**src/rtl/sha256_link_host_if.sv**
```systemverilog
`default_nettype none
// ============================================================================
// Module   : sha256_link_host_if
// Brief    : Message, hasher-link, digest and status signals of sha256_link_host.
// Revision : 1.0 - initial release
// ============================================================================
interface sha256_link_host_if;
    logic [7:0] msg_data;
    logic       msg_valid;
    logic       msg_last;
    logic       msg_ready;
    logic [7:0] link_data;
    logic       link_valid;
    logic [7:0] link_dig;
    logic       link_flag;
    logic [7:0] dig_data;
    logic       dig_valid;
    logic       dig_last;
    logic       dig_ready;
    logic       busy;
    logic       err_len;
    logic       err_timeout;

    modport master (
        input  msg_data, msg_valid, msg_last, link_dig, link_flag, dig_ready,
        output msg_ready, link_data, link_valid, dig_data, dig_valid, dig_last,
        output busy, err_len, err_timeout
    );

    modport slave (
        output msg_data, msg_valid, msg_last, link_dig, link_flag, dig_ready,
        input  msg_ready, link_data, link_valid, dig_data, dig_valid, dig_last,
        input  busy, err_len, err_timeout
    );
endinterface
`default_nettype wire

```
**src/rtl/sha256_link_host.sv**
```systemverilog
`default_nettype none
// ============================================================================
// Module   : sha256_link_host
// Brief    : Buffers one message, bursts it to the byte-serial SHA-256 hasher,
//            captures the 32-byte digest and streams it downstream.
// Revision : 1.0 - initial release
// ============================================================================
module sha256_link_host #(
    parameter int MAX_LEN = 55,
    parameter int TIMEOUT = 1023
) (
    input  logic                 clk,
    input  logic                 rst,
    sha256_link_host_if.master   bus
);
    localparam int         c_IW      = $clog2(MAX_LEN);
    localparam int         c_TW      = $clog2(TIMEOUT + 1);
    localparam logic [6:0] c_MAX     = 7'(MAX_LEN);
    localparam logic [6:0] c_MAXP1   = 7'(MAX_LEN + 1);
    localparam logic [c_TW-1:0] c_TMO_M1 = c_TW'(TIMEOUT - 1);

    localparam logic [2:0] S_COLLECT = 3'd0;
    localparam logic [2:0] S_SEND    = 3'd1;
    localparam logic [2:0] S_WAIT    = 3'd2;
    localparam logic [2:0] S_CAPTURE = 3'd3;
    localparam logic [2:0] S_DRAIN   = 3'd4;

    logic [2:0]      r_state;
    logic [6:0]      r_len;
    logic [6:0]      r_idx;
    logic [4:0]      r_cnt;
    logic [c_TW-1:0] r_tmr;
    logic            r_err_len;
    logic            r_err_timeout;
    logic [7:0]      r_buf  [MAX_LEN];
    logic [7:0]      r_dbuf [32];

    logic       w_hs;
    logic [6:0] w_len_inc;
    logic       w_len_ok;
    logic       w_store;

    assign w_hs      = (r_state == S_COLLECT) && bus.msg_valid;
    // Saturating at MAX_LEN+1 is enough to remember that the message overflowed.
    assign w_len_inc = (r_len >= c_MAXP1) ? r_len : r_len + 7'd1;
    assign w_len_ok  = (w_len_inc != 7'd0) && (w_len_inc <= c_MAX);
    assign w_store   = w_hs && (r_len < c_MAX);

    always_ff @(posedge clk or posedge rst) begin
        if (rst) begin
            r_state       <= S_COLLECT;
            r_len         <= 7'd0;
            r_idx         <= 7'd0;
            r_cnt         <= 5'd0;
            r_tmr         <= '0;
            r_err_len     <= 1'b0;
            r_err_timeout <= 1'b0;
        end else begin
            r_err_len     <= 1'b0;
            r_err_timeout <= 1'b0;
            case (r_state)
                S_COLLECT: begin
                    if (w_hs) begin
                        if (bus.msg_last && w_len_ok) begin
                            r_len   <= w_len_inc;
                            r_idx   <= 7'd0;
                            r_state <= S_SEND;
                        end else if (bus.msg_last) begin
                            r_len     <= 7'd0;
                            r_err_len <= 1'b1;
                        end else begin
                            r_len <= w_len_inc;
                        end
                    end
                end
                S_SEND: begin
                    if (r_idx == r_len - 7'd1) begin
                        r_tmr   <= '0;
                        r_state <= S_WAIT;
                    end else begin
                        r_idx <= r_idx + 7'd1;
                    end
                end
                S_WAIT: begin
                    if (bus.link_flag) begin
                        r_cnt   <= 5'd1;
                        r_state <= S_CAPTURE;
                    end else if (r_tmr == c_TMO_M1) begin
                        r_err_timeout <= 1'b1;
                        r_len         <= 7'd0;
                        r_state       <= S_COLLECT;
                    end else begin
                        r_tmr <= r_tmr + 1'b1;
                    end
                end
                S_CAPTURE: begin
                    if (r_cnt == 5'd31) begin
                        r_cnt   <= 5'd0;
                        r_state <= S_DRAIN;
                    end else begin
                        r_cnt <= r_cnt + 5'd1;
                    end
                end
                S_DRAIN: begin
                    if (bus.dig_ready) begin
                        if (r_cnt == 5'd31) begin
                            r_cnt   <= 5'd0;
                            r_len   <= 7'd0;
                            r_state <= S_COLLECT;
                        end else begin
                            r_cnt <= r_cnt + 5'd1;
                        end
                    end
                end
                default: r_state <= S_COLLECT;
            endcase
        end
    end

    // Payload storage carries no reset; validity is tracked by r_len / r_state.
    always_ff @(posedge clk) begin
        if (w_store)
            r_buf[r_len[c_IW-1:0]] <= bus.msg_data;
        if ((r_state == S_WAIT) && bus.link_flag)
            r_dbuf[0] <= bus.link_dig;
        if (r_state == S_CAPTURE)
            r_dbuf[r_cnt] <= bus.link_dig;
    end

    assign bus.msg_ready   = (r_state == S_COLLECT);
    assign bus.busy        = (r_state != S_COLLECT);
    assign bus.link_valid  = (r_state == S_SEND);
    assign bus.link_data   = (r_state == S_SEND) ? r_buf[r_idx[c_IW-1:0]] : 8'h00;
    assign bus.dig_valid   = (r_state == S_DRAIN);
    assign bus.dig_data    = (r_state == S_DRAIN) ? r_dbuf[r_cnt] : 8'h00;
    assign bus.dig_last    = (r_state == S_DRAIN) && (r_cnt == 5'd31);
    assign bus.err_len     = r_err_len;
    assign bus.err_timeout = r_err_timeout;
endmodule
`default_nettype wire

```
**src/flat_wrapper.sv**
```systemverilog
// flat-port wrapper written by rule: the top's interface ports become plain ports
module sha256_link_host_flat 
#(
    parameter int MAX_LEN = 55,
    parameter int TIMEOUT = 1023
)
  (clk, rst, bus_msg_data, bus_msg_valid, bus_msg_last, bus_link_dig, bus_link_flag, bus_dig_ready, bus_msg_ready, bus_link_data, bus_link_valid, bus_dig_data, bus_dig_valid, bus_dig_last, bus_busy, bus_err_len, bus_err_timeout);
  sha256_link_host_if bus_i ();
  input  logic clk;
  input  logic rst;
  input wire logic [$bits(bus_i.msg_data)-1:0] bus_msg_data;
  input wire logic [$bits(bus_i.msg_valid)-1:0] bus_msg_valid;
  input wire logic [$bits(bus_i.msg_last)-1:0] bus_msg_last;
  input wire logic [$bits(bus_i.link_dig)-1:0] bus_link_dig;
  input wire logic [$bits(bus_i.link_flag)-1:0] bus_link_flag;
  input wire logic [$bits(bus_i.dig_ready)-1:0] bus_dig_ready;
  output wire logic [$bits(bus_i.msg_ready)-1:0] bus_msg_ready;
  output wire logic [$bits(bus_i.link_data)-1:0] bus_link_data;
  output wire logic [$bits(bus_i.link_valid)-1:0] bus_link_valid;
  output wire logic [$bits(bus_i.dig_data)-1:0] bus_dig_data;
  output wire logic [$bits(bus_i.dig_valid)-1:0] bus_dig_valid;
  output wire logic [$bits(bus_i.dig_last)-1:0] bus_dig_last;
  output wire logic [$bits(bus_i.busy)-1:0] bus_busy;
  output wire logic [$bits(bus_i.err_len)-1:0] bus_err_len;
  output wire logic [$bits(bus_i.err_timeout)-1:0] bus_err_timeout;
  assign bus_i.msg_data = bus_msg_data;
  assign bus_i.msg_valid = bus_msg_valid;
  assign bus_i.msg_last = bus_msg_last;
  assign bus_i.link_dig = bus_link_dig;
  assign bus_i.link_flag = bus_link_flag;
  assign bus_i.dig_ready = bus_dig_ready;
  assign bus_msg_ready = bus_i.msg_ready;
  assign bus_link_data = bus_i.link_data;
  assign bus_link_valid = bus_i.link_valid;
  assign bus_dig_data = bus_i.dig_data;
  assign bus_dig_valid = bus_i.dig_valid;
  assign bus_dig_last = bus_i.dig_last;
  assign bus_busy = bus_i.busy;
  assign bus_err_len = bus_i.err_len;
  assign bus_err_timeout = bus_i.err_timeout;
  sha256_link_host #(.MAX_LEN(MAX_LEN), .TIMEOUT(TIMEOUT)) u_core (.clk(clk), .rst(rst), .bus(bus_i));
endmodule
```
**config.mk**
```make
export PLATFORM = ihp-sg13g2
export DESIGN_NAME = sha256_link_host_flat
export DESIGN_NICKNAME = d
export VERILOG_FILES = /design/src/rtl/sha256_link_host_if.sv /design/src/rtl/sha256_link_host.sv /design/src/flat_wrapper.sv
export SDC_FILE = /design/constraint.sdc
export NUM_CORES = 1
export LEC_CHECK = 0
export ABC_AREA = 0
export BUFFER_PORTS_ARGS = -buffer_cell sg13g2_buf_2
export CORE_UTILIZATION = 35
export DETAILED_ROUTE_END_ITERATION = 7
export PLACE_DENSITY = 0.62
export SLEW_MARGIN = 40
export SYNTH_ARGS = -nofsm -noshare
export SYNTH_HDL_FRONTEND = slang
export SYNTH_SLANG_ARGS = --single-unit
```
**constraint.sdc**
```tcl
create_clock -name clk -period 2.1 [get_ports clk]
set_clock_uncertainty 0.05 [all_clocks]
set_input_delay 0.21 -clock clk [delete_from_list [all_inputs] [get_ports clk]]
set_output_delay 0.21 -clock clk [all_outputs]
set_load 0.03 [all_outputs]
```
**ihp-sg13g2_excerpts/config.mk**
```make
# Some lines of ihp-sg13g2/config.mk
# A value set with ?= is a default, which the design's own settings replace.
export DONT_USE_CELLS += \
sg13g2_lgcp_1 \
sg13g2_sighold \
sg13g2_slgcp_1 \
sg13g2_dfrbp_2
export IO_PLACER_V ?= Metal2
export IO_PLACER_H ?= Metal3
export MIN_ROUTING_LAYER    ?= Metal2
export MAX_ROUTING_LAYER    ?= Metal5
```
**ihp-sg13g2_excerpts/tech.lef**
```lef
# Some lines of ihp-sg13g2/lef/sg13g2_tech.lef
LAYER Metal2
  TYPE ROUTING ;
  DIRECTION VERTICAL ;
  PITCH 0.48 ;
  WIDTH 0.20 ;
END Metal2
LAYER Metal3
  TYPE ROUTING ;
  DIRECTION HORIZONTAL ;
  PITCH 0.42 ;
  WIDTH 0.20 ;
END Metal3
LAYER Metal4
  TYPE ROUTING ;
  DIRECTION VERTICAL ;
  PITCH 0.48 ;
  WIDTH 0.20 ;
END Metal4
LAYER Metal5
  TYPE ROUTING ;
  DIRECTION HORIZONTAL ;
  PITCH 0.42 ;
  WIDTH 0.20 ;
END Metal5
# Some lines of ihp-sg13g2/lef/sg13g2_stdcell.lef
SITE CoreSite
  CLASS CORE ;
  SIZE 0.48 BY 3.78 ;
END CoreSite
```
**ihp-sg13g2_excerpts/setRC.tcl**
```tcl
# Some lines of ihp-sg13g2/setRC.tcl
# Resistance in kohm and capacitance in pF, per um of wire. Final timing uses extracted values instead.
set_layer_rc -layer Metal2 -resistance 2.53519E-03 -capacitance 1.69121E-04
set_layer_rc -layer Metal3 -resistance 1.54329E-03 -capacitance 1.82832E-04
set_layer_rc -layer Metal4 -resistance 6.31424E-04 -capacitance 1.66454E-04
set_layer_rc -layer Metal5 -resistance 6.84051E-04 -capacitance 8.57431E-05
set_wire_rc -signal -resistance 2.07259E-03 -capacitance 1.73072E-04
set_wire_rc -clock -resistance 2.48603E-03 -capacitance 1.44812E-04
```
**ihp-sg13g2_excerpts/cells.lib**
```liberty
/* Parts of the Liberty data used for synthesis and timing (excerpt, values as in the source). It
   holds, for a selection of cell families, the type with the most total area after synthesis (run
   1). It also covers part of the worst setup path after layout (run 1). Delay tables are given for
   some arcs of that path, cut to the rows and columns near its slews and loads. Everything else is
   left out. */
/* ihp-sg13g2/lib/sg13g2_stdcell_typ_1p20V_25C.lib */
library (sg13g2_stdcell_typ_1p20V_25C) {
  delay_model : table_lookup;
  capacitive_load_unit (1,pf);
  leakage_power_unit : "1pW";
  time_unit : "1ns";
  voltage_unit : "1V";
  nom_temperature : 25;
  nom_voltage : 1.2;
  operating_conditions (sg13g2_stdcell_typ_1p20V_25C) {
    process : 1;
    temperature : 25;
    voltage : 1.2;
  }
  lu_table_template (TIMING_DELAY_7x7ds1) {
    variable_1 : input_net_transition;
    variable_2 : total_output_net_capacitance;
  }
  cell (sg13g2_a21oi_2) {
    area : 14.5152;
    pin (Y) {
      direction : "output";
      function : "!((A1*A2)+B1)";
      max_capacitance : 0.6;
      timing () {
        related_pin : "A1";
        timing_sense : negative_unate;
        timing_type : combinational;
        cell_rise (TIMING_DELAY_7x7ds1) {
          index_1 ("0.0966, 0.174, 0.3294");
          index_2 ("0.001, 0.0468");
          values ( \
            "0.0672979, 0.210893", \
            "0.0802396, 0.238021", \
            "0.0951889, 0.285704" \
          );
        }
      }
    }
    pin (A1) {
      direction : "input";
      capacitance : 0.00581304;
      rise_capacitance : 0.00575811;
      fall_capacitance : 0.00586796;
    }
    pin (A2) {
      direction : "input";
      capacitance : 0.00608028;
      rise_capacitance : 0.00617136;
      fall_capacitance : 0.0059892;
    }
    pin (B1) {
      direction : "input";
      capacitance : 0.00564011;
      rise_capacitance : 0.00578165;
      fall_capacitance : 0.00549856;
    }
  }
  cell (sg13g2_buf_2) {
    area : 9.072;
    cell_leakage_power : 181.545;
    pin (X) {
      direction : "output";
      function : "A";
      max_capacitance : 0.6;
    }
    pin (A) {
      direction : "input";
      capacitance : 0.00261926;
      rise_capacitance : 0.002663;
      fall_capacitance : 0.00257552;
    }
  }
  cell (sg13g2_dfrbpq_1) {
    area : 48.9888;
    cell_leakage_power : 510.516;
    pin (Q) {
      direction : "output";
      function : "IQ";
      max_capacitance : 0.3;
      timing () {
        related_pin : "CLK";
        timing_sense : non_unate;
        timing_type : rising_edge;
        cell_rise (TIMING_DELAY_7x7ds1) {
          index_1 ("0.0186, 0.0966, 0.174");
          index_2 ("0.0234, 0.039");
          values ( \
            "0.221556, 0.264872", \
            "0.259702, 0.303134", \
            "0.28525, 0.328671" \
          );
        }
      }
    }
    pin (CLK) {
      direction : "input";
      capacitance : 0.00276968;
      rise_capacitance : 0.00296935;
      fall_capacitance : 0.00253673;
    }
    pin (D) {
      direction : "input";
      capacitance : 0.00141962;
      rise_capacitance : 0.00140953;
      fall_capacitance : 0.00142972;
    }
    pin (RESET_B) {
      direction : "input";
      capacitance : 0.00508666;
      rise_capacitance : 0.00509659;
      fall_capacitance : 0.00507838;
    }
    ff (IQ,IQN) {
      clear : "RESET_B'";
      clocked_on : "CLK";
      next_state : "D";
    }
  }
  cell (sg13g2_inv_1) {
    area : 5.4432;
    pin (Y) {
      direction : "output";
      function : "!(A)";
      max_capacitance : 0.3;
      timing () {
        related_pin : "A";
        timing_sense : negative_unate;
        timing_type : combinational;
        cell_fall (TIMING_DELAY_7x7ds1) {
          index_1 ("0.0186, 0.0966, 0.174");
          index_2 ("0.0234, 0.039");
          values ( \
            "0.0721482, 0.106608", \
            "0.11785, 0.155482", \
            "0.151895, 0.196172" \
          );
        }
      }
    }
    pin (A) {
      direction : "input";
      capacitance : 0.00286745;
      rise_capacitance : 0.0029192;
      fall_capacitance : 0.00281571;
    }
  }
  cell (sg13g2_mux2_1) {
    area : 18.144;
    cell_leakage_power : 246.339;
    pin (X) {
      direction : "output";
      function : "(!S*A0)+(S*A1)";
      max_capacitance : 0.3;
    }
    pin (A0) {
      direction : "input";
      capacitance : 0.00278055;
      rise_capacitance : 0.00282301;
      fall_capacitance : 0.00273808;
    }
    pin (A1) {
      direction : "input";
      capacitance : 0.00288461;
      rise_capacitance : 0.0029269;
      fall_capacitance : 0.00284232;
    }
    pin (S) {
      direction : "input";
      capacitance : 0.00505031;
      rise_capacitance : 0.00509659;
      fall_capacitance : 0.00500403;
    }
  }
  cell (sg13g2_nor2_1) {
    area : 7.2576;
    cell_leakage_power : 82.9235;
    pin (Y) {
      direction : "output";
      function : "!(A+B)";
      max_capacitance : 0.3;
      timing () {
        related_pin : "A";
        timing_sense : negative_unate;
        timing_type : combinational;
        cell_rise (TIMING_DELAY_7x7ds1) {
          index_1 ("0.0966, 0.174, 0.3294");
          index_2 ("0.001, 0.0234, 0.039");
          values ( \
            "0.0656106, 0.20404, 0.294121", \
            "0.078468, 0.231196, 0.322426", \
            "0.0942048, 0.278964, 0.376611" \
          );
        }
      }
    }
    pin (A) {
      direction : "input";
      capacitance : 0.00304068;
      rise_capacitance : 0.00301218;
      fall_capacitance : 0.00306918;
    }
    pin (B) {
      direction : "input";
      capacitance : 0.00291906;
      rise_capacitance : 0.00299277;
      fall_capacitance : 0.00284534;
    }
  }
}
```
Yosys cells after proc, flatten, opt, wreduce, memory -nomap -nowiden

Memories as Yosys holds them, arrays and structs flattened.
Index checks and enable logic that the tools add are counted.

Word-level logic and storage cells: 103
RAM bits: 696
Register bits after elaboration: 34
Memories: 2
Output and inout bits: 23
Input port bits: 22

Memory list:

| name          | words | bits a word | rd ports | clocked after memory_dff | write ports | RTL line               | source |
|---|---|---|---|---|---|---|---|
| u_core.r_buf  | 55    | 8           | 1        | 0                        | 1           | sha256_link_host.sv:35 | `logic [7:0] r_buf [MAX_LEN];` |
| u_core.r_dbuf | 32    | 8           | 1        | 0                        | 1           | sha256_link_host.sv:36 | `logic [7:0] r_dbuf [32];` |

Mux-type cells: 48
Reductions and logical operators: 19
Equal/unequal tests: 19
Add/sub/neg operators: 5
$lt $le $gt $ge: 3

Operator list:

| operator                | count |
|---|---|
| $mux W7                 | 11 |
| $mux W10                | 3 |
| $mux W3                 | 8 |
| $mux W8                 | 3 |
| $pmux W7 S3             | 1 |
| $mux W5                 | 4 |
| $pmux W10 S2            | 1 |
| $pmux W3 S5             | 1 |
| $pmux W5 S3             | 1 |
| $add A7 B1 Y7 const B   | 2 |
| $mux W1                 | 14 |
| $pmux W7 S2             | 1 |
| $ne A2 B1 Y1 const B    | 6 |
| $add A10 B1 Y10 const B | 1 |
| $eq A10 B10 Y1 const B  | 1 |
| $ne A2 B2 Y1 const B    | 5 |
| $reduce_bool A3 Y1      | 3 |
| $reduce_and A4 Y1       | 2 |
| $reduce_or A8 Y1        | 1 |
| $eq A7 B7 Y1            | 1 |
| $ge A7 B6 Y1 const B    | 1 |
| $le A7 B6 Y1 const B    | 1 |
| $lt A7 B6 Y1 const B    | 1 |
| $reduce_and A7 Y1       | 1 |
| 13 further kinds        | 20 |

Depth between registers and ports, before layout

Gate-level depths: netlist (run 1).

Word-level depth: 8
Depth in mapped cells: 10

Least setup slack after synthesis (run 1)

No wires, ideal clock.

Path kind: flip-flop to output port
Start: register u_core.r_idx[0]
End: output port bus_link_data[1]
Path slack: 472 ps
Arrival time: 1368 ps
Buffers on the path: 5
Stages on the path, launching flop included: 9
Data required time: 1840 ps
Cells stage by stage: dfrbpq_1 > buf_2 > buf_8 > buf_8 > buf_4 > buf_4 > mux4_1 > a21oi_1 > a221oi_1

Word-level cells in the longest chain between the ends: 2

Ends and longest elaborated chain:

| item                     | RTL line                | source |
|---|---|---|
| start: declaration       | sha256_link_host.sv:30  | `logic [6:0] r_idx;` |
| start signal: assignment | sha256_link_host.sv:81  | `r_idx <= r_idx + 7'd1;` |
| $mem_v2 Z55 W8           | n/a                     |  |
| $mux W8                  | sha256_link_host.sv:133 | `assign bus.link_data = (r_state == S_SEND) ? r_buf[r_idx[c_IW-1:0]] : 8'h00;` |
| end: declaration         | flat_wrapper.sv:18      | `output wire logic [$bits(bus_i.link_data)-1:0] bus_link_data;` |

Every way passes these cells.

Worst setup path in the final report (run 1)

Start: register u_core.r_idx[2]
End: output port bus_link_data[5]

The elaborated chain is that of the path after synthesis.

Use of the excerpt's cells after synthesis (run 1)

Instances and area:

| cell type        | count | total area (um2) |
|---|---|---|
| dfrbpq_1         | 730   | 35761.8 |
| mux2_1           | 736   | 13354.0 |
| buf_2            | 109   | 988.8 |
| nor2_1           | 124   | 899.9 |
| inv_1            | 28    | 152.4 |
| a21oi_2          | 1     | 14.5 |
| other types (35) | 796   | 12679.1 |
| all cells        | 2524  | 63850.6 |

Slew, load and delay along the final worst setup path (run 1)

With extracted wires. A load is pins plus wire; the timer also models wire resistance, so a delay can differ from the table's value at that load.

Path kind: flip-flop to output port
Clock arrival at the launching flip-flop: 0.3515 ns

Arc by arc:

| cell type | pins     | edge in and out | wire delay to the input (ns) | input slew (ns) | output load (pF) | cell delay (ns) | output arrival (ns) |
|---|---|---|---|---|---|---|---|
| dfrbpq_1  | CLK -> Q | rise -> rise    | 0.0000                       | 0.0255          | 0.0268           | 0.2341          | 0.5856 |
| inv_1     | A -> Y   | rise -> fall    | 0.0003                       | 0.1145          | 0.0287           | 0.1388          | 0.7247 |
| buf_1     | A -> X   | fall -> fall    | 0.0002                       | 0.1064          | 0.0412           | 0.1839          | 0.9089 |
| nor2_1    | A -> Y   | fall -> rise    | 0.0007                       | 0.1328          | 0.0184           | 0.1839          | 1.0935 |
| a22oi_1   | A1 -> Y  | rise -> fall    | 0.0001                       | 0.1720          | 0.0158           | 0.1764          | 1.2700 |
| a21oi_2   | A1 -> Y  | fall -> rise    | 0.0003                       | 0.1338          | 0.0096           | 0.1017          | 1.3720 |
| nor2_1    | B -> Y   | rise -> fall    | 0.0001                       | 0.0836          | 0.0042           | 0.0499          | 1.4220 |
| o21ai_1   | A1 -> Y  | fall -> rise    | 0.0000                       | 0.0401          | 0.0202           | 0.2097          | 1.6317 |
| buf_2     | A -> X   | rise -> rise    | 0.0006                       | 0.2309          | 0.0342           | 0.1839          | 1.8162 |

Arrival time: 1.8169 ns
Data required time: 1.8400 ns
Path slack: 0.0231 ns

==> results of run 1 <==
-- what timing repair did --
action,CTS,global route
endpoints found under the hold margin,23,0
gates resized for setup,77,45
pin swaps,28,20
setup endpoints to repair,16,16
hold buffers,10,0
setup buffers,10,9
-- cell type report --
| type | instances | area share [%] |
|---|---|---|
| Sequential cell | 730 | 47.6 |
| Multi-Input combinational cell | 1457 | 33.1 |
| Clock buffer | 114 | 6.88 |
| Tie cell | 696 | 6.72 |
| Timing Repair Buffer | 413 | 5.53 |
| Inverter | 29 | 0.229 |
-- critical path, stage by stage (launching register included) --
cell and delay, ns:
dfrbpq_1 0.23, inv_1 0.14, buf_1 0.18, nor2_1 0.18
a22oi_1 0.18, a21oi_2 0.10, nor2_1 0.05, o21ai_1 0.21
buf_2 0.18
-- per-stage QoR --
step	instances	setup TNS (ns)	power, W	instance area, µm²	hold slack (ns)
finish	3439	0	0.0460	75200	0.0530
global route	3439	-0.865	0.0475	75200	0.00248
CTS	3430	-0.296	0.0460	74800	0.00563
detailed placement	3296	0	0.0336	69000	0.259
global placement	3296	0	0.0335	69000	0.257
floorplan	3219	0	0.0311	68900	0.234
-- cell families (layout without fill, tap and decap cells) --
| logic type | after synthesis | in the layout | share of synthesized area [%] |
|---|---|---|---|
| multiplexers | 902 | 902 | 30.8 |
| flip-flops | 730 | 730 | 56.0 |
| AND/OR/NAND/NOR | 389 | 389 | 5.29 |
| buffers and inverters | 336 | 556 | 5.19 |
| AO/OA/AOI/OAI | 158 | 158 | 2.50 |
| XOR/XNOR | 8 | 8 | 0.182 |
| other | 1 | 696 | 0.0114 |
-- routing by layer --
metal,vias to the layer above,routed length [µm],global-route usage (%),share of wire (%)
Metal1,10944,-,-,-
Metal5,-,34,0,0.028
Metal2,9599,60200,16.3,50
Metal4,8,2100,0.137,1.7
Metal3,249,58000,12.8,48
-- sequential cells by signal, summed over array words and instances, names as in the netlist --
name / cells
u_core.r_tmr: 10
u_core.r_buf: 440
u_core.r_state: 3
u_core.bus.err_timeout: 1
u_core.r_dbuf: 256
u_core.r_cnt: 5
u_core.bus.err_len: 1
u_core.r_idx: 7
u_core.r_len: 7
-- layout by cell type, fill, tap and decap left out, types with 10 or more instances in the layout --
master | netlist | final
nand2b_1 | 32 | 32
a22oi_1 | 46 | 46
dfrbpq_1 | 730 | 723
nand2_2 | 3 | 10
buf_16 | 3 | 119
mux4_1 | 166 | 166
nand2_1 | 86 | 79
buf_2 | 109 | 104
dlygate4sd3_1 | 0 | 10
buf_4 | 49 | 25
tiehi | 1 | 696
a21oi_1 | 49 | 43
buf_1 | 130 | 238
or2_1 | 11 | 11
and2_1 | 26 | 25
nor2b_1 | 18 | 16
nor2_1 | 124 | 121
nand4_1 | 13 | 13
o21ai_1 | 47 | 47
inv_1 | 28 | 25
buf_8 | 16 | 31
nand3_1 | 32 | 32
mux2_1 | 736 | 735
a221oi_1 | 10 | 10
-- power by group through the flow --
stage / clock, W / combinational (W) / sequential, W
after global routing: 0.0126 / 0.0111 / 0.0238
after global placement: 0 / 0.00977 / 0.0237
final: 0.0121 / 0.0104 / 0.0236
after floorplan: 0 / 0.00787 / 0.0233
after detailed placement: 0 / 0.00983 / 0.0237
after CTS: 0.0122 / 0.0102 / 0.0236
-- worst max path at each step --
stage               slack (ns)                to  cells after the start            start
floorplan                 0.47  bus_link_data[1]                      8  u_core.r_idx[0]
global placement          0.22  bus_link_data[1]                      8  u_core.r_idx[0]
detailed placement        0.18  bus_link_data[7]                      8  u_core.r_idx[0]
CTS                      -0.06  bus_link_data[7]                      8  u_core.r_idx[0]
global route             -0.15  bus_link_data[2]                      8  u_core.r_idx[0]
finish                    0.02  bus_link_data[5]                      8  u_core.r_idx[2]
==> impl_metrics.ini, run 1 <==
[setup_path]
end_kind = output pin
startpoint_type = flip-flop
path_class = reg -> out
r2r_cells = 6
r2r_setup_slack_ns = 0.27
required_ns = 1.84
critPathArrivalTime_ns = 1.82
r2r_start = u_core.r_state[0]
timing.rr.end = u_core.r_buf[52][2]
path_max_fanout = 7

[final_layout]
multi_input_area_mm2 = 0.0249
fin_util_pct = 41.6
seqCellArea_mm2 = 0.0358
drive_gt1_share_pct = 9.65
area_delta_synth_final_pct = 17.7
antenna_cells = 0
nets = 3458
fill_cells = 10365

[routing]
wl_per_cell_um = 35.0
vias = 20800
first_iter_violations = 991
dr.pass1.iters = 5
ant_nets = 0
drt_wl_total_um = 120000
drcViolationCount = 0
avgViaCountPerCell = 6.05

[yosys]
synth_most_common_cell = mux2_1
synth.distinct_cells = 41
synthCells = 2524
synth_top_cell_area_share_pct = 56.0
ys_top_cells_by_area = dfrbpq_1, mux2_1, mux4_1
ys_ff_latch = 730
synth-warning-count = 1
synth_top_area_cell = dfrbpq_1
ys_seq_area_share_pct = 56.0
synth.avg_cell_area_um2 = 25.3
syn_area_mm2 = 0.0639
synth_top_flop_cell = dfrbpq_1
synth_commonest_cells = mux2_1, dfrbpq_1, mux4_1, buf_1, nor2_1

[pwr]
clockPowerShare_pct = 26.2
leakage_nw = 7080
p_comb_share_pct = 22.5
seq_power_share_pct = 51.2
p_int_w = 0.0365
p_sw_w = 0.00952
ir_drop_v = 0.0237
p_sw_share_pct = 20.7
powerDensity_mw_per_mm2 = 612

[global_routing]
antenna_found_initial = 0
grt_pass1_vias = 22852
grt_max_degree = 17
grt_pass1_wl_um = 178000
grt_usage_pct = 7.23
overflow = 0

[timing]
fmax_mhz = 481
slew_viol_final = 0
layout_setup_ws_ns = 0.0231
fin_crit_sh_pct = 98.9
drv_fanout = 1
rsz0062_at_grt = true
fin_crit_ns = 2.08
slew-limit-headroom_pct = 77.8
worst_slew_pin_slew_ns = 0.556
setup_violations = 0
hold_violations = 0

[floorplanning]
die_x_um = 462
core_area_mm2 = 0.181
ios = 45
dieArea_mm2 = 0.214
n_tap_cell = 0
start_util_pct = 35.3
fp.dieH_um = 462
rows = 112

[clock_tree]
cts.clk_slew.worst_paths_ns = 0.03
clk-insertion-delay-late_ns = 0.36
cts.sinks = 730
htreeDepth = 4
cts-buffers-inserted = 109
cts_tree = done
root_buffer = buf_16
cts_buffer_depth = 3

[placed_design]
dp_hpwl_um = 88400
place_congestion = 0.499
io_buffer_count = 44
place_ws_ns = 0.183

[job]
cap_violations = 0

[status]
status = finished, violations left
violations = fanout limit

[worst_hold_path]
hold_class = in -> async
No activity file was read; power rests on OpenSTA's default activity.
==> inputs of run 2 (changes only) <==
--- a/config.mk
+++ b/config.mk
@@ -9,7 +9,8 @@
 export BUFFER_PORTS_ARGS = -buffer_cell sg13g2_buf_2
 export CORE_UTILIZATION = 35
 export DETAILED_ROUTE_END_ITERATION = 7
-export PLACE_DENSITY = 0.62
+export HOLD_SLACK_MARGIN = 0.12
+export PLACE_DENSITY = 0.55
 export SLEW_MARGIN = 40
 export SYNTH_ARGS = -nofsm -noshare
 export SYNTH_HDL_FRONTEND = slang
==> run 2 against run 1 <==
Effect of this change:
- the run ends with fanout limit, setup timing unresolved
- clock power is essentially flat
- final cell count grew 0.61%
- hold slack gained 0.20 ns
- via count grew 1.4%
- clock-buffer cell count is the same
- fmax shrank 3.6%
- design area grew 0.32%
- setup slack lost 0.077 ns
- power grew 0.41%
- flip-flop and latch count is the same
- register-to-register slack lost 0.11 ns
- sequential power is essentially flat
- critical endpoint is now bus_link_data[2]
- largest power group unchanged
- highest routed layer is now Metal4
==> impl_metrics.ini, run 2 (synthesis gave the netlist of run 1 again) <==
[job]
cap_violations = 0

[routing]
first_iter_violations = 834
wl_per_cell_um = 37.1
drt_wl_total_um = 128000
vias = 21094
ant_nets = 0
dr.pass1.iters = 5
avgViaCountPerCell = 6.10
drcViolationCount = 0

[timing]
slew-limit-headroom_pct = 67.7
fin_crit_ns = 2.15
fmax_mhz = 464
setup_violations = 1
fin_crit_sh_pct = 103
layout_setup_ws_ns = -0.0537
slew_viol_final = 0
worst_slew_pin_slew_ns = 0.809
rsz0062_at_grt = true
drv_fanout = 1
hold_violations = 0

[final_layout]
layout_common_cells = mux2_1, dfrbpq_1, tiehi
fin_util_pct = 41.7
largest_reg_flops = 440
fill_cells = 10366
nets = 3479
layout_commonest_cell = mux2_1
antenna_cells = 0
drive_gt1_share_pct = 9.80
area_delta_synth_final_pct = 18.1
design_area_mm2 = 0.0754

[pwr]
leakage_nw = 7070
powerDensity_mw_per_mm2 = 612
ir_drop_v = 0.00959

[setup_path]
crit_path_start = u_core.r_idx[0]
critPathArrivalTime_ns = 1.89
path_class = reg -> out
r2r_start = u_core.r_len[0]
path_max_fanout = 7
end_kind = output pin
startpoint_type = flip-flop
required_ns = 1.84

[floorplanning]
fp.dieH_um = 462
rows = 112
ios = 45
start_util_pct = 35.3
dieArea_mm2 = 0.214
n_tap_cell = 0
core_area_mm2 = 0.181
die_x_um = 462

[global_routing]
grt_pass1_wl_um = 189000
antenna_found_initial = 0
grt_usage_pct = 7.74
overflow = 0
grt_max_degree = 17
grt_pass1_vias = 23341

[clock_tree]
cts_buffer_depth = 3
root_buffer = buf_16
cts-buffers-inserted = 109
htreeDepth = 4
cts.clk_slew.worst_paths_ns = 0.03
cts.sinks = 730
cts_tree = done
clk-insertion-delay-late_ns = 0.36

[status]
status = finished, violations left
violations = fanout limit, setup timing

[placed_design]
place_area_mm2 = 0.0692
io_buffer_count = 44
place_congestion = 0.446
dp_hpwl_um = 95800

[worst_hold_path]
holdCritStartpoint = bus_msg_valid
hold_class = in -> reg
## run 2: changes by cell type in the layout (fill, tap and decap cells not counted), moves of 3 or more
cell,before,now
nand2_1,79,75
buf_8,31,25
buf_4,25,29
dlygate4sd3_1,10,21
nand2_2,10,14
inv_2,2,5
buf_1,238,250
nor2b_1,16,13
nor2b_2,4,7
## run 2: critical path: stages, from the launching register on
cell and delay, ns:
dfrbpq_2 0.26, buf_8 0.13, mux4_1 0.25, and2_1 0.11, a21oi_2 0.04, a22oi_1 0.14, nand4_1 0.25, o21ai_1 0.19
buf_2 0.18
## run 2: path summary, 6_finish.rpt
check | slack (ns) | endpoint | cells after the start
setup / recovery | -0.05 | bus_link_data[2] | 8
hold / removal | 0.25 | u_core.r_state[2] | 5
setup reg to reg | 0.16 | u_core.r_buf[52][1] | 8
hold reg to reg | 0.26 | u_core.r_tmr[9] | 2
max in group asynchronous | 0.92 | u_core.r_idx[1] | 5
min in group asynchronous | 0.54 | u_core.r_tmr[3] | 3
## run 2: timing repair
action,CTS,global route
hold buffers,21,0
endpoints found under the hold margin,77,0
gates resized for setup,72,46
cloned,0,0
setup endpoints to repair,16,16
pin swaps,19,15
setup buffers,6,12
## run 2: final cells by class
type | count | area [µm²] | area share (%)
sequential | 730 | 35800 | 47.4
clock buffer | 114 | 5170 | 6.86
multi-input combinational | 1457 | 24900 | 33.0
timing repair buffer | 434 | 4370 | 5.80
inverter | 29 | 167 | 0.221
tie | 696 | 5050 | 6.70
## run 2: report_power, final
part	switching, W	internal, W
logic	0.00442	0.00603
clock network	0.00422	0.00788
registers	0.00104	0.0226
## run 2: per-layer routing
layer	global-route usage [%]	routed length, µm
Metal2	17.9	66000
Metal3	13.4	61200
Metal4	0.0232	1130
Metal5	0	0
## run 2: per-stage QoR
stage          TNS [ns]  worst slack, ns  cells  power (W)  hold WS (ns)
2_1_floorplan         0            0.472   3219     0.0311         0.234
3_3_place_gp          0           0.0979   3308     0.0336         0.254
3_5_place_dp          0           0.0706   3308     0.0338         0.258
4_1_cts          -0.304          -0.0698   3448     0.0462         0.166
5_1_grt          -0.948           -0.143   3460     0.0478         0.186
6_report        -0.0537          -0.0537   3460     0.0462         0.251
==> inputs of run 3 (changes only) <==
--- a/config.mk
+++ b/config.mk
@@ -9,7 +9,9 @@
 export BUFFER_PORTS_ARGS = -buffer_cell sg13g2_buf_2
 export CORE_UTILIZATION = 35
 export DETAILED_ROUTE_END_ITERATION = 7
+export GPL_ROUTABILITY_DRIVEN = 0
 export HOLD_SLACK_MARGIN = 0.12
+export MAX_ROUTING_LAYER = Metal4
 export PLACE_DENSITY = 0.55
 export SLEW_MARGIN = 40
 export SYNTH_ARGS = -nofsm -noshare
==> constraint.sdc (replaced) <==
create_clock -name clk -period 2.2 [get_ports clk]
set_clock_uncertainty 0.05 [all_clocks]
set_input_delay 0.22 -clock clk [delete_from_list [all_inputs] [get_ports clk]]
set_output_delay 0.22 -clock clk [all_outputs]
set_load 0.03 [all_outputs]
==> run 3 against run 2 <==
Effect of this change:
- combinational power down 5%
- hold slack worse by 0.084 ns
- clock-buffer cell count up 1
- first-iteration DRC count up 6.6%
- via count down 0.20%
- largest cell class unchanged
- sequential power down 5%
- die area unchanged
- non-clock buffer count down 25
- power down 4.7%
- critical path type unchanged
- largest power group unchanged
- sequential share of layout area up 0.12 points
- the run ends with fanout limit unresolved
==> impl_metrics.ini, run 3 (synthesis gave the netlist of run 1 again) <==
[timing]
totalNegativeSetupSlack_ns = 0
hold_ws_ns = 0.167
worst_slew_pin_slew_ns = 0.480
setup_violations = 0
slew-limit-headroom_pct = 80.8
fmax_mhz = 481
drv_fanout = 1
fin_crit_sh_pct = 94.5
fin_crit_ns = 2.08
hold_violations = 0
slew_viol_final = 0
rsz0062_at_grt = true

[setup_path]
end_kind = output pin
startpoint_type = flip-flop
path_max_fanout = 7
critPathArrivalTime_ns = 1.81
crit_path_start = u_core.r_idx[1]
path_class = reg -> out
required_ns = 1.93
r2r_start = u_core.r_idx[1]

[routing]
drt_wl_total_um = 127000
vias = 21051
dr.pass1.iters = 5
avgViaCountPerCell = 6.13
drcViolationCount = 0
route.metal4.wl_um = 1370
first_iter_violations = 889
wl_metal3_um = 60200
metal2_length_um = 65100
wl_per_cell_um = 36.9
ant_nets = 0

[final_layout]
nets = 3454
layout_common_cells = mux2_1, dfrbpq_1, tiehi
seqCellArea_mm2 = 0.0358
final_cells = 3436
design_area_mm2 = 0.0752
area_delta_synth_final_pct = 17.8
drive_gt1_share_pct = 8.96
largest_reg_flops = 440
multi_input_area_mm2 = 0.0249
antenna_cells = 0
fill_cells = 10369
layout_commonest_cell = mux2_1
fin_util_pct = 41.6

[placed_design]
place_area_mm2 = 0.0688
dp_cells = 3292
dp_hpwl_um = 95000
io_buffer_count = 44

[global_routing]
grt_max_degree = 17
overflow = 0
grt_pass1_wl_um = 187000
antenna_found_initial = 0
grt_pass1_vias = 23353
grt_usage_pct = 10.5

[worst_hold_path]
hold_class = in -> async

[pwr]
p_sw_share_pct = 20.8
leakage_nw = 7080
seq_power_share_pct = 51.2
p_int_w = 0.0348
clockPowerShare_pct = 26.2
ir_drop_v = 0.0126
p_sw_w = 0.00916
powerDensity_mw_per_mm2 = 585
p_comb_share_pct = 22.7

[clock_tree]
cts_tree = done
htreeDepth = 4
cts-buffers-inserted = 109
root_buffer = buf_16
cts.clk_slew.worst_paths_ns = 0.03
cts_buffer_depth = 3
clk-insertion-delay-late_ns = 0.36
cts.sinks = 730

[floorplanning]
dieArea_mm2 = 0.214
ios = 45
fp.dieH_um = 462
rows = 112
die_x_um = 462
core_area_mm2 = 0.181
start_util_pct = 35.3
n_tap_cell = 0

[status]
violations = fanout limit
status = finished, violations left

[job]
cap_violations = 0
==> run 3: power groups by stage <==
stage          Combinational, W  Clock [W]  Sequential, W
2_1_floorplan           0.00752          0         0.0222
3_3_place_gp            0.00934          0         0.0226
3_5_place_dp            0.00939          0         0.0227
4_1_cts                 0.00975     0.0116         0.0225
5_1_grt                  0.0107     0.0121         0.0227
6_report                0.00997     0.0115         0.0225
==> run 3: final timing paths <==
check | end | slack (ns) | cells past startpoint
setup / recovery | bus_link_data[2] | 0.12 | 9
hold / removal | u_core.r_tmr[0] | 0.17 | 2
setup reg to reg | u_core.r_tmr[6] | 0.27 | 9
hold reg to reg | u_core.r_buf[0][0] | 0.26 | 1
max in group asynchronous | u_core.r_idx[6] | 1.57 | 3
min in group clk | u_core.r_state[2] | 0.22 | 5
==> run 3: repair_timing <==
action,in CTS,in global routing
setup endpoints to repair,16,16
pin swaps,15,25
endpoints found under the hold margin,76,0
cloned,0,0
setup buffers,1,10
gates resized for setup,78,59
hold buffers,19,0
==> run 3: per-layer routing <==
| layer | part of all wire [%] | up-vias | track usage (%) |
|---|---|---|---|
| Metal1 | - | 10946 | - |
| Metal2 | 51 | 9909 | 17.5 |
| Metal3 | 48 | 196 | 13.2 |
| Metal4 | 1.1 | 0 | 0.0290 |
| Metal5 | 0 | - | - |
==> run 3: area by class of cell <==
type                       count  share of cell area (%)
clock buffer                 115                    6.88
inverter                      29                   0.215
multi-input combinational   1457                    33.1
sequential                   730                    47.6
tie                          696                    6.72
timing repair buffer         409                    5.50
==> run 3: worst max-delay path: stages, from the launching register on <==
cell      delay [ns]
dfrbpq_2        0.19
buf_8           0.09
buf_2           0.14
mux4_1          0.23
nand2b_1        0.07
o21ai_1         0.05
a22oi_1         0.11
nand4_1         0.22
o21ai_1         0.16
buf_2           0.18
==> run 3: per-stage QoR <==
stage,power [W],worst slack [ns]
floorplan,0.0297,0.562
global placement,0.0319,0.195
detailed placement,0.0321,0.200
CTS,0.0439,-0.0495
global route,0.0455,-0.0649
finish,0.0440,0.120
